--- config.mk ---
export PLATFORM = ihp-sg13g2
export DESIGN_NAME = mem_port_arbiter_flat
export DESIGN_NICKNAME = d
export VERILOG_FILES = /design/src/rtl/mem_port_arbiter_if.sv /design/src/rtl/mem_port_arbiter.sv /design/src/flat_wrapper.sv
export SDC_FILE = /design/constraint.sdc
export NUM_CORES = 1
export LEC_CHECK = 0
export ABC_AREA = 1
export ABC_CLOCK_PERIOD_IN_PS = 1800
export BUFFER_PORTS_ARGS = -buffer_cell sg13g2_buf_2
export CORE_ASPECT_RATIO = 0.7
export CORE_MARGIN = 25
export CORE_UTILIZATION = 38
export DETAILED_ROUTE_END_ITERATION = 8
export PLACE_DENSITY = 0.95
export SKIP_LAST_GASP = 1
export SYNTH_ARGS = -nofsm -noshare
export SYNTH_HDL_FRONTEND = slang
export SYNTH_SLANG_ARGS = --single-unit
--- constraint.sdc ---
create_clock -name clk -period 1.8 [get_ports clk]
set_clock_uncertainty 0.15 [all_clocks]
set_input_delay 0.36 -clock clk [delete_from_list [all_inputs] [get_ports clk]]
set_output_delay 0.36 -clock clk [all_outputs]
set_load 0.005 [all_outputs]
--- src/rtl/mem_port_arbiter_if.sv ---
// mem_port_arbiter_if: request/response and Storage-side signals of the
// two-port memory arbiter. The slave modport is the arbiter's view. The
// master modport is the view of the requesters and the Storage.
interface mem_port_arbiter_if #(
  parameter int ADDR_W = 32,
  parameter int DATA_W = 32
);
  logic [1:0]             req_valid;
  logic [1:0]             req_we;
  logic [1:0][ADDR_W-1:0] req_addr;
  logic [1:0][DATA_W-1:0] req_wdata;
  logic [1:0]             req_ready;
  logic [1:0]             rsp_valid;
  logic [DATA_W-1:0]      rsp_data;
  logic [ADDR_W-1:0]      mem_addr;
  logic                   mem_we;
  logic [DATA_W-1:0]      mem_wdata;
  logic [DATA_W-1:0]      mem_rdata;

  modport slave (
    input  req_valid, req_we, req_addr, req_wdata, mem_rdata,
    output req_ready, rsp_valid, rsp_data, mem_addr, mem_we, mem_wdata
  );

  modport master (
    output req_valid, req_we, req_addr, req_wdata, mem_rdata,
    input  req_ready, rsp_valid, rsp_data, mem_addr, mem_we, mem_wdata
  );
endinterface

--- src/rtl/mem_port_arbiter.sv ---
// mem_port_arbiter: shares the single-ported data Storage between
// instruction fetch (port 0) and load/store (port 1). At most one request
// is granted per cycle. Read data returns one cycle after the handshake.
//
// Build option MEM_PORT_ARB_RR_EN: strict round-robin with a 1-bit
// preference pointer. Without it, port 1 has fixed priority, and a 2-bit
// starvation counter lets port 0 through after three consecutive losses.
module mem_port_arbiter #(
  parameter int NPORTS = 2
) (
  input logic               clk,
  input logic               rst,
  mem_port_arbiter_if.slave bus
);

  if (NPORTS != 2) begin : g_nports_check
    $error("mem_port_arbiter supports exactly two ports");
  end

  logic [1:0] vld;
  logic       gnt_any;
  logic       gnt_port;
  logic       rsp_pend;
  logic       rsp_port;

  // Requests are ignored while reset is held.
  assign vld     = rst ? 2'b00 : bus.req_valid;
  assign gnt_any = |vld;

`ifdef MEM_PORT_ARB_RR_EN
  logic rr_ptr;

  // Pick the preferred port on contention; otherwise pick the lone requester.
  always_comb begin
    gnt_port = vld[1];
    if (vld == 2'b11) gnt_port = rr_ptr;
  end

  // After every grant, preference passes to the other port.
  always_ff @(posedge clk or posedge rst) begin
    if (rst)          rr_ptr <= 1'b0;
    else if (gnt_any) rr_ptr <= ~gnt_port;
  end
`else
  logic [1:0] starve_cnt;

  // Port 1 wins contention unless port 0 has already lost three times.
  always_comb begin
    gnt_port = vld[1];
    if (vld == 2'b11) gnt_port = (starve_cnt != 2'd3);
  end

  // Count port-1 grants that made port 0 wait. Any port-0 grant clears the count.
  always_ff @(posedge clk or posedge rst) begin
    if (rst) begin
      starve_cnt <= 2'd0;
    end else if (gnt_any) begin
      if (!gnt_port)   starve_cnt <= 2'd0;
      else if (vld[0]) starve_cnt <= starve_cnt + 2'd1;
    end
  end
`endif

  // Route the granted request to Storage. Drive zeros when idle.
  always_comb begin
    bus.req_ready = 2'b00;
    bus.mem_we    = 1'b0;
    bus.mem_addr  = '0;
    bus.mem_wdata = '0;
    if (gnt_any) begin
      bus.req_ready[gnt_port] = 1'b1;
      bus.mem_we              = bus.req_we[gnt_port];
      bus.mem_addr            = bus.req_addr[gnt_port];
      bus.mem_wdata           = bus.req_wdata[gnt_port];
    end
  end

  // A granted read owes its port a response in the following cycle.
  always_ff @(posedge clk or posedge rst) begin
    if (rst) begin
      rsp_pend <= 1'b0;
      rsp_port <= 1'b0;
    end else begin
      rsp_pend <= gnt_any & ~bus.req_we[gnt_port];
      if (gnt_any) rsp_port <= gnt_port;
    end
  end

  // Storage already holds the read word. Pass it through only while a
  // response is pending.
  always_comb begin
    bus.rsp_valid = 2'b00;
    bus.rsp_data  = '0;
    if (rsp_pend) begin
      bus.rsp_valid[rsp_port] = 1'b1;
      bus.rsp_data            = bus.mem_rdata;
    end
  end

endmodule

--- src/flat_wrapper.sv ---
// flat-port wrapper written by rule: the top's interface ports become plain ports
module mem_port_arbiter_flat 
#(
  parameter int NPORTS = 2
)
  (clk, rst, bus_req_valid, bus_req_we, bus_req_addr, bus_req_wdata, bus_mem_rdata, bus_req_ready, bus_rsp_valid, bus_rsp_data, bus_mem_addr, bus_mem_we, bus_mem_wdata);
  mem_port_arbiter_if bus_i ();
  input logic clk;
  input logic rst;
  input wire logic [$bits(bus_i.req_valid)-1:0] bus_req_valid;
  input wire logic [$bits(bus_i.req_we)-1:0] bus_req_we;
  input wire logic [$bits(bus_i.req_addr)-1:0] bus_req_addr;
  input wire logic [$bits(bus_i.req_wdata)-1:0] bus_req_wdata;
  input wire logic [$bits(bus_i.mem_rdata)-1:0] bus_mem_rdata;
  output wire logic [$bits(bus_i.req_ready)-1:0] bus_req_ready;
  output wire logic [$bits(bus_i.rsp_valid)-1:0] bus_rsp_valid;
  output wire logic [$bits(bus_i.rsp_data)-1:0] bus_rsp_data;
  output wire logic [$bits(bus_i.mem_addr)-1:0] bus_mem_addr;
  output wire logic [$bits(bus_i.mem_we)-1:0] bus_mem_we;
  output wire logic [$bits(bus_i.mem_wdata)-1:0] bus_mem_wdata;
  assign bus_i.req_valid = bus_req_valid;
  assign bus_i.req_we = bus_req_we;
  assign bus_i.req_addr = bus_req_addr;
  assign bus_i.req_wdata = bus_req_wdata;
  assign bus_i.mem_rdata = bus_mem_rdata;
  assign bus_req_ready = bus_i.req_ready;
  assign bus_rsp_valid = bus_i.rsp_valid;
  assign bus_rsp_data = bus_i.rsp_data;
  assign bus_mem_addr = bus_i.mem_addr;
  assign bus_mem_we = bus_i.mem_we;
  assign bus_mem_wdata = bus_i.mem_wdata;
  mem_port_arbiter #(.NPORTS(NPORTS)) u_core (.clk(clk), .rst(rst), .bus(bus_i));
endmodule
# == Word level (Yosys, flattened, before mapping) ==
# Cells that the tools add are included.
# op_classes
addsub,1
n_lt_le_gt_ge,4
n_eq_ne,3
mux,20
n_bitwise,2
n_reduce_logical,4
# ops
cell,count
$mux W32,7
$mux W2,5
$mux W1,6
$lt A1 B2 Y1 const B,2
$add A2 B1 Y2 const B,1
$demux W1 S1,2
$eq A2 B2 Y1 const B,1
$ge A1 B1 Y1 const B,2
$logic_and A1 B1 Y1,2
$ne A2 B1 Y1 const B,1
$ne A2 B2 Y1 const B,1
$reduce_and A2 Y1,1
$reduce_or A2 Y1,1
$and A1 B1 Y1,1
$not A1 Y1,1
# word_totals
register_bits,4
word_cells,37

# == Depth between registers and ports, before layout ==
# Gate-level depths: netlist of the first run.
# depth
depth_word,8
depth_mapped,7
ltp_nobuf,5

# == Worst setup path before layout of the first run ==
# Ideal clock, no wire load.
# synth_path
path_kind,in2out
startpoint,in rst
endpoint,out bus_mem_addr[0]
arrival_ns,0.897
required_time_ns,1.290
path_slack_ns,0.393
cell_stages,7
path_cell_list,inv_1 > nand2_2 > inv_2 > buf_4 > buf_4 > nand3_1 > nand2_1
# synth_between
elab_chain_cells,6
# synth_lines
item,line_no,rtl
from (decl),flat_wrapper.sv:9,input logic rst;
$mux W2 *,mem_port_arbiter.sv:27,assign vld = rst ? 2'b00 : bus.req_valid;
$eq A2 B2 Y1,mem_port_arbiter.sv:50,if (vld == 2'b11) gnt_port = (starve_cnt != 2'd3);
$mux W1,mem_port_arbiter.sv:50,
$mux W32 (not written as such) (2 in series),mem_port_arbiter.sv:73,bus.mem_addr = bus.req_addr[gnt_port];
$mux W32 *,mem_port_arbiter.sv:70,if (gnt_any) begin
to (decl),flat_wrapper.sv:18,output wire logic [$bits(bus_i.mem_addr)-1:0] bus_mem_addr;
# Mark *: on every way between the ends. The rest lies on a longest branch, timed or not. The select of a mux whose other input is x is not followed.

# == Worst setup path in the final report of the first run ==
# layout_path
startpoint,in rst
endpoint,out bus_mem_wdata[23]
# layout_between
elab_chain_cells,6
# layout_lines
item,line_no,rtl
$mux W2 *,mem_port_arbiter.sv:27,
$eq A2 B2 Y1,mem_port_arbiter.sv:50,
$mux W1,mem_port_arbiter.sv:50,
$mux W32 (not written as such) (2 in series),mem_port_arbiter.sv:74,bus.mem_wdata = bus.req_wdata[gnt_port];
$mux W32 *,mem_port_arbiter.sv:70,
to (decl),flat_wrapper.sv:20,output wire logic [$bits(bus_i.mem_wdata)-1:0] bus_mem_wdata;
# Marks and branches as above.

==> results of run 1 <==
-- cell families after synthesis --
logic type,share of synthesized area
AO/OA/AOI/OAI,0.0120
buffers and inverters,0.271
flip-flops,0.0617
AND/OR/NAND/NOR,0.656
-- worst max-delay path, cell delays in order --
cell	delay, ns
buf_2	0.07
inv_1	0.05
nand2_2	0.06
inv_2	0.09
buf_4	0.13
buf_1	0.17
nand3_1	0.12
nand2_1	0.07
buf_2	0.08
-- per-stage QoR --
stage	util	setup slack [ns]	instances
after floorplan	-	0.393	317
after global placement	0.692	0.148	601
after detailed placement	0.692	0.102	601
after CTS	0.700	0.101	607
after global routing	0.700	0.0173	607
final	0.700	0.0834	607
-- path summary, 6_finish.rpt --
kind,startpoint,to,slack [ns],depth (start not counted)
setup / recovery,rst,bus_mem_wdata[23],0.08,9
hold / removal,u_core.rsp_port,u_core.rsp_port,0.16,2
setup reg to reg,u_core.starve_cnt[0],u_core.starve_cnt[1],0.79,5
hold reg to reg,u_core.rsp_port,u_core.rsp_port,0.16,2
max in group asynchronous,rst,u_core.starve_cnt[0],1.04,3
min in group asynchronous,rst,u_core.rsp_pend,0.44,3
-- sequential cells by signal, indices dropped and copies added, names as in the netlist --
signal	count
u_core.rsp_port	1
u_core.starve_cnt	2
u_core.rsp_pend	1
-- final cells by class --
type	count	area [sq um]
Timing Repair Buffer	313	2860
Fill cell	407	2340
Multi-Input combinational cell	246	2120
Inverter	41	238
Sequential cell	4	196
Clock buffer	3	43.5
-- placed cells by master (no fill, tap or decap), drive strengths merged --
cell	synthesis	final
a22oi	1	1
dfrbpq	4	4
nand3	67	67
and2	1	1
nor2b	5	5
nand2b	1	1
inv	41	41
nand2	168	168
o21ai	2	2
a21oi	1	1
buf	26	316
-- metal layers --
layer | global-route usage | up-vias
Metal4 | 0 | 0
Metal3 | 0.184 | 68
Metal5 | 0 | -
Metal1 | - | 1551
Metal2 | 0.240 | 1236
-- where the power goes --
| group | switching, mW | internal [mW] |
|---|---|---|
| clock | 0.0230 | 0.0604 |
| sequential | 0.0120 | 0.144 |
| combinational | 0.267 | 0.277 |
| total | 0.302 | 0.481 |
-- timing repair --
item | in CTS | in global routing
hold endpoints to repair | 0 | 0
setup endpoints to repair | 34 | 0
resized for setup | 0 | 0
setup buffers | 3 | 0
==> flow_metrics.tcl, run 1 <==
set metrics [dict create \
    powerDensity_nw_per_um2 144 \
    netlist_top_cells_count "nand2_1, nand3_1, nand2_2" \
    hpwl_um 15300 \
    metal4_length_um 263 \
    drv_fanout 0 \
    holdCritPathClass "reg2reg" \
    grt.total_usage 0.104 \
    root_buffer "buf_4" \
    wl_per_cell_um 27.3 \
    die_h_um 127 \
    hold_violations 0 \
    cp_max_fo 8 \
    syn_avg_cell_area_sq_um 10.0 \
    grt_pass1_wl_um 23000 \
    dr.first_iter.drc_count 174 \
    core-area_sq_um 7790 \
    layout_min_cycle_time_ns 1.72 \
    maxSlewViolCount 0 \
    syn_nets 483 \
    synth.top_cell.area_share 0.265 \
    rsz0062_at_grt "false" \
    timing.fmax_ghz 0.583 \
    cp.required_ns 1.29 \
    status "completed" \
    grt_overflow 0 \
    drc_errors 0 \
    place_area_sq_um 5390 \
    syn_to_final_growth_pct 71.7 \
    insertedDiodeCount 0 \
    drv_cap 0 \
    clock-sinks 4 \
    viasPerCell 4.70 \
    syn-cell-area_sq_um 3180 \
    end_kind "primary output" \
    clkSlewWorstSetupHoldPaths_ns 0.03 \
    tns_ns 0 \
    p_leak_nw 194 \
    setup_viol 0 \
    wl_metal3_um 8220 \
    cts_buffer_depth 2 \
    tightest_slew_ns 0.245 \
    ios 267 \
    clock_latency_ns 0.15 \
    synth_cells 317 \
    period_share 0.954 \
    fin_nets 775 \
    n_tap_cell 0 \
    drive_gt1_frac 0.557 \
    synthDistinctLibCells 19 \
    grt_start_max_net_pins 9 \
    place.gp.congestion 0.644 \
    grt_pass1_vias 2782 \
    drt-total-wl_um 16600 \
    synth-seq-area-share 0.0617 \
    cts_made_buffers 3 \
    ys_seq_elements 4 \
    dieWidth_um 159 \
    antenna_found_initial 0 \
    report.power.total_uw 783 \
    ctsHoldBuffers 0 \
    ir_drop_mv 2.42 \
    crit_type "in2out" \
    setup.worst_path.start_class "input pin" \
    relSlewSlack 0.902 \
    via_count 2855 \
    yosysWarnings 1 \
    design_area_sq_um 5460 \
    antenna_left 0 \
    synth-main-ff-cell "dfrbpq_1" \
    portBuffers 266 \
    start_util 0.408 \
    holdWs_ns 0.165 \
    die_area_sq_um 20100 \
    drt_first_pass_iters 4 \
    synth.most_common_cell "nand2_1" \
    htreeDepth 1 \
    yosys.area.top_type "nand2_1" \
    wl_metal2_um 8080 \
    cp.arrival_ns 1.21 \
    top_layer "Metal4" \
    synth_area_leaders "nand2_1, nand3_1, nand2_2, buf_16, inv_1" \
    rows 19 \
    cts_tree "built" \
]
Power figures use the tool's default switching activity.
==> inputs of run 2 (changes only) <==
--- a/config.mk
+++ b/config.mk
@@ -6,13 +6,13 @@
 export NUM_CORES = 1
 export LEC_CHECK = 0
 export ABC_AREA = 1
-export ABC_CLOCK_PERIOD_IN_PS = 1800
+export ABC_CLOCK_PERIOD_IN_PS = 1500
 export BUFFER_PORTS_ARGS = -buffer_cell sg13g2_buf_2
 export CORE_ASPECT_RATIO = 0.7
 export CORE_MARGIN = 25
-export CORE_UTILIZATION = 38
+export CORE_UTILIZATION = 32
 export DETAILED_ROUTE_END_ITERATION = 8
-export PLACE_DENSITY = 0.95
+export PLACE_DENSITY = 0.9
 export SKIP_LAST_GASP = 1
 export SYNTH_ARGS = -nofsm -noshare
 export SYNTH_HDL_FRONTEND = slang
==> constraint.sdc (replaced) <==
create_clock -name clk -period 1.5 [get_ports clk]
set_clock_uncertainty 0.15 [all_clocks]
set_input_delay 0.3 -clock clk [delete_from_list [all_inputs] [get_ports clk]]
set_output_delay 0.3 -clock clk [all_outputs]
set_load 0.005 [all_outputs]
==> run 2 against run 1 <==
Compared with the run above:
- hold slack lost 0.0052 ns
- sequential cell count is the same
- via count shrank 0.98%
- routed wire length shrank 1.1%
- largest power group unchanged
- highest routed layer unchanged
==> flow_metrics.tcl, run 2 (same netlist as run 1, synthesis figures left out) <==
set metrics [dict create \
    grt_start_max_net_pins 9 \
    clkSlewWorstSetupHoldPaths_ns 0.03 \
    grt_pass1_vias 2829 \
    portBuffers 266 \
    num-fill-cells 560 \
    clock-sinks 4 \
    timing.fmax_ghz 0.674 \
    cp-startpoint "u_core.starve_cnt[1]" \
    metal4_length_um 214 \
    wl_metal2_um 8490 \
    place.gp.congestion 0.663 \
    design_area_sq_um 5700 \
    layout_min_cycle_time_ns 1.48 \
    wl_metal3_um 7670 \
    cp_max_fo 8 \
    rrSetupSlack_ns 0.56 \
    dieWidth_um 169 \
    p_int_uw 626 \
    n_tap_cell 0 \
    cts_buffer_depth 2 \
    r2r-start "u_core.starve_cnt[1]" \
    holdCritPathClass "reg2reg" \
    via_count 2827 \
    crit_top_cell "buf_2" \
    ios 267 \
    rsz0062_at_grt "true" \
    hold_depth 2 \
    p_clk_frac 0.105 \
    cp_slowest_cell "dfrbpq_2" \
    dr.first_iter.drc_count 116 \
    dpl_worst_slack_ns -0.0290 \
    report.power.total_uw 998 \
    grt.total_usage 0.0904 \
    ir_drop_mv 3.33 \
    clock_latency_ns 0.15 \
    drc_errors 0 \
    postLayoutSetupSlackWorst_ns 0.0170 \
    grt_overflow 0 \
    r2r-end "u_core.starve_cnt[1]" \
    reg2regPathDepth 6 \
    p_comb_frac 0.704 \
    multi_input_area_sq_um 2120 \
    setup_viol 0 \
    crit_type "reg2out" \
    antenna_found_initial 0 \
    cp.arrival_ns 1.03 \
    tightest_slew_ns 0.135 \
    end_kind "primary output" \
    hpwl_um 15100 \
    fin_nets 787 \
    status "completed" \
    powerDensity_nw_per_um2 175 \
    mostFrequentLayoutCells "buf_2, nand2_1, nand3_1, nand2_2, inv_1" \
    top_layer "Metal4" \
    hold_violations 0 \
    drv_fanout 0 \
    final_util 0.606 \
    die_area_sq_um 22600 \
    die_h_um 133 \
    setup.worst_path.start_class "register" \
    grt_pass1_wl_um 22400 \
    syn_to_final_growth_pct 79.6 \
    period_share 0.989 \
    largest_register_ffs 2 \
    htreeDepth 1 \
    seqCellArea_sq_um 200 \
    p_switching_uw 372 \
    p_leak_nw 276 \
    relSlewSlack 0.946 \
    final_common_cell "buf_2" \
    place_area_sq_um 5550 \
    viasPerCell 4.57 \
    path_cells "inv_4 > o21ai_1 > buf_2 > buf_8 > buf_4 > nand3_1 > nand2_1 > buf_2" \
    hp-start "u_core.starve_cnt[1]" \
    drive_gt1_frac 0.580 \
    reg_top3 "u_core.starve_cnt x2, u_core.rsp_pend x1, u_core.rsp_port x1" \
    sequentialPowerShare 0.191 \
    ctsHoldBuffers 0 \
    core-area_sq_um 9410 \
    cp.required_ns 1.05 \
    root_buffer "buf_4" \
    insertedDiodeCount 0 \
    drv_cap 0 \
    cts_tree "built" \
    start_util 0.338 \
    min_to "u_core.starve_cnt[1]" \
    largest_register "u_core.starve_cnt" \
    power.share.switching 0.373 \
    maxSlewViolCount 0 \
    cpPeakStageDelay_ns 0.20 \
    wl_per_cell_um 26.5 \
    cts_made_buffers 3 \
    drt-total-wl_um 16400 \
    antenna_left 0 \
    rows 21 \
    drt_first_pass_iters 4 \
]
-- run 2: worst max-delay path: cells and delay by family, from the launching register on --
kind                   cells  cell delay, ns
and+or+nand+nor            2            0.15
DFF                        1            0.20
buffers and inverters      5            0.41
AOI/OAI and AO/OA          1            0.12
-- run 2: area by class of cell --
class / count / share of cell area
Timing Repair Buffer: 325 / 0.543
Sequential cell: 4 / 0.0350
Inverter: 41 / 0.0423
Multi-Input combinational cell: 246 / 0.372
Clock buffer: 3 / 0.00763
-- run 2: per-layer routing --
metal	vias to the layer above	track usage
Metal4	0	0.00141
Metal2	1212	0.216
Metal1	1567	-
Metal3	48	0.151
Metal5	-	0
-- run 2: worst max path at each step --
| stage | endpoint | depth (start not counted) | slack, ns |
|---|---|---|---|
| CTS | bus_mem_addr[23] | 7 | -0.008 |
| detailed placement | bus_mem_wdata[18] | 9 | -0.03 |
| finish | bus_mem_wdata[18] | 8 | 0.02 |
| floorplan | bus_mem_addr[0] | 7 | 0.21 |
| global placement | bus_mem_wdata[16] | 9 | 0.03 |
| global route | bus_mem_addr[22] | 8 | -0.03 |
-- run 2: repair_timing --
action,4_1_cts,5_1_grt
gates resized for setup,6,14
endpoints found under the setup margin,34,59
pin swaps,1,4
setup buffers,2,4
-- run 2: power groups by stage --
stage | combinational, mW | clock (mW) | sequential [mW]
final | 0.703 | 0.104 | 0.191
after floorplan | 0.379 | 0 | 0.184
after detailed placement | 0.674 | 0 | 0.188
after global routing | 0.766 | 0.111 | 0.193
after global placement | 0.654 | 0 | 0.187
after CTS | 0.683 | 0.104 | 0.189
-- run 2: metrics by stage --
| stage | TNS [ns] | hold WS (ns) | instances |
|---|---|---|---|
| floorplan | 0 | 0.137 | 317 |
| CTS | -0.0179 | 0.167 | 615 |
| finish | 0 | 0.160 | 619 |
| detailed placement | -0.0614 | 0.158 | 610 |
| global placement | 0 | 0.155 | 610 |
| global route | -0.235 | 0.167 | 619 |
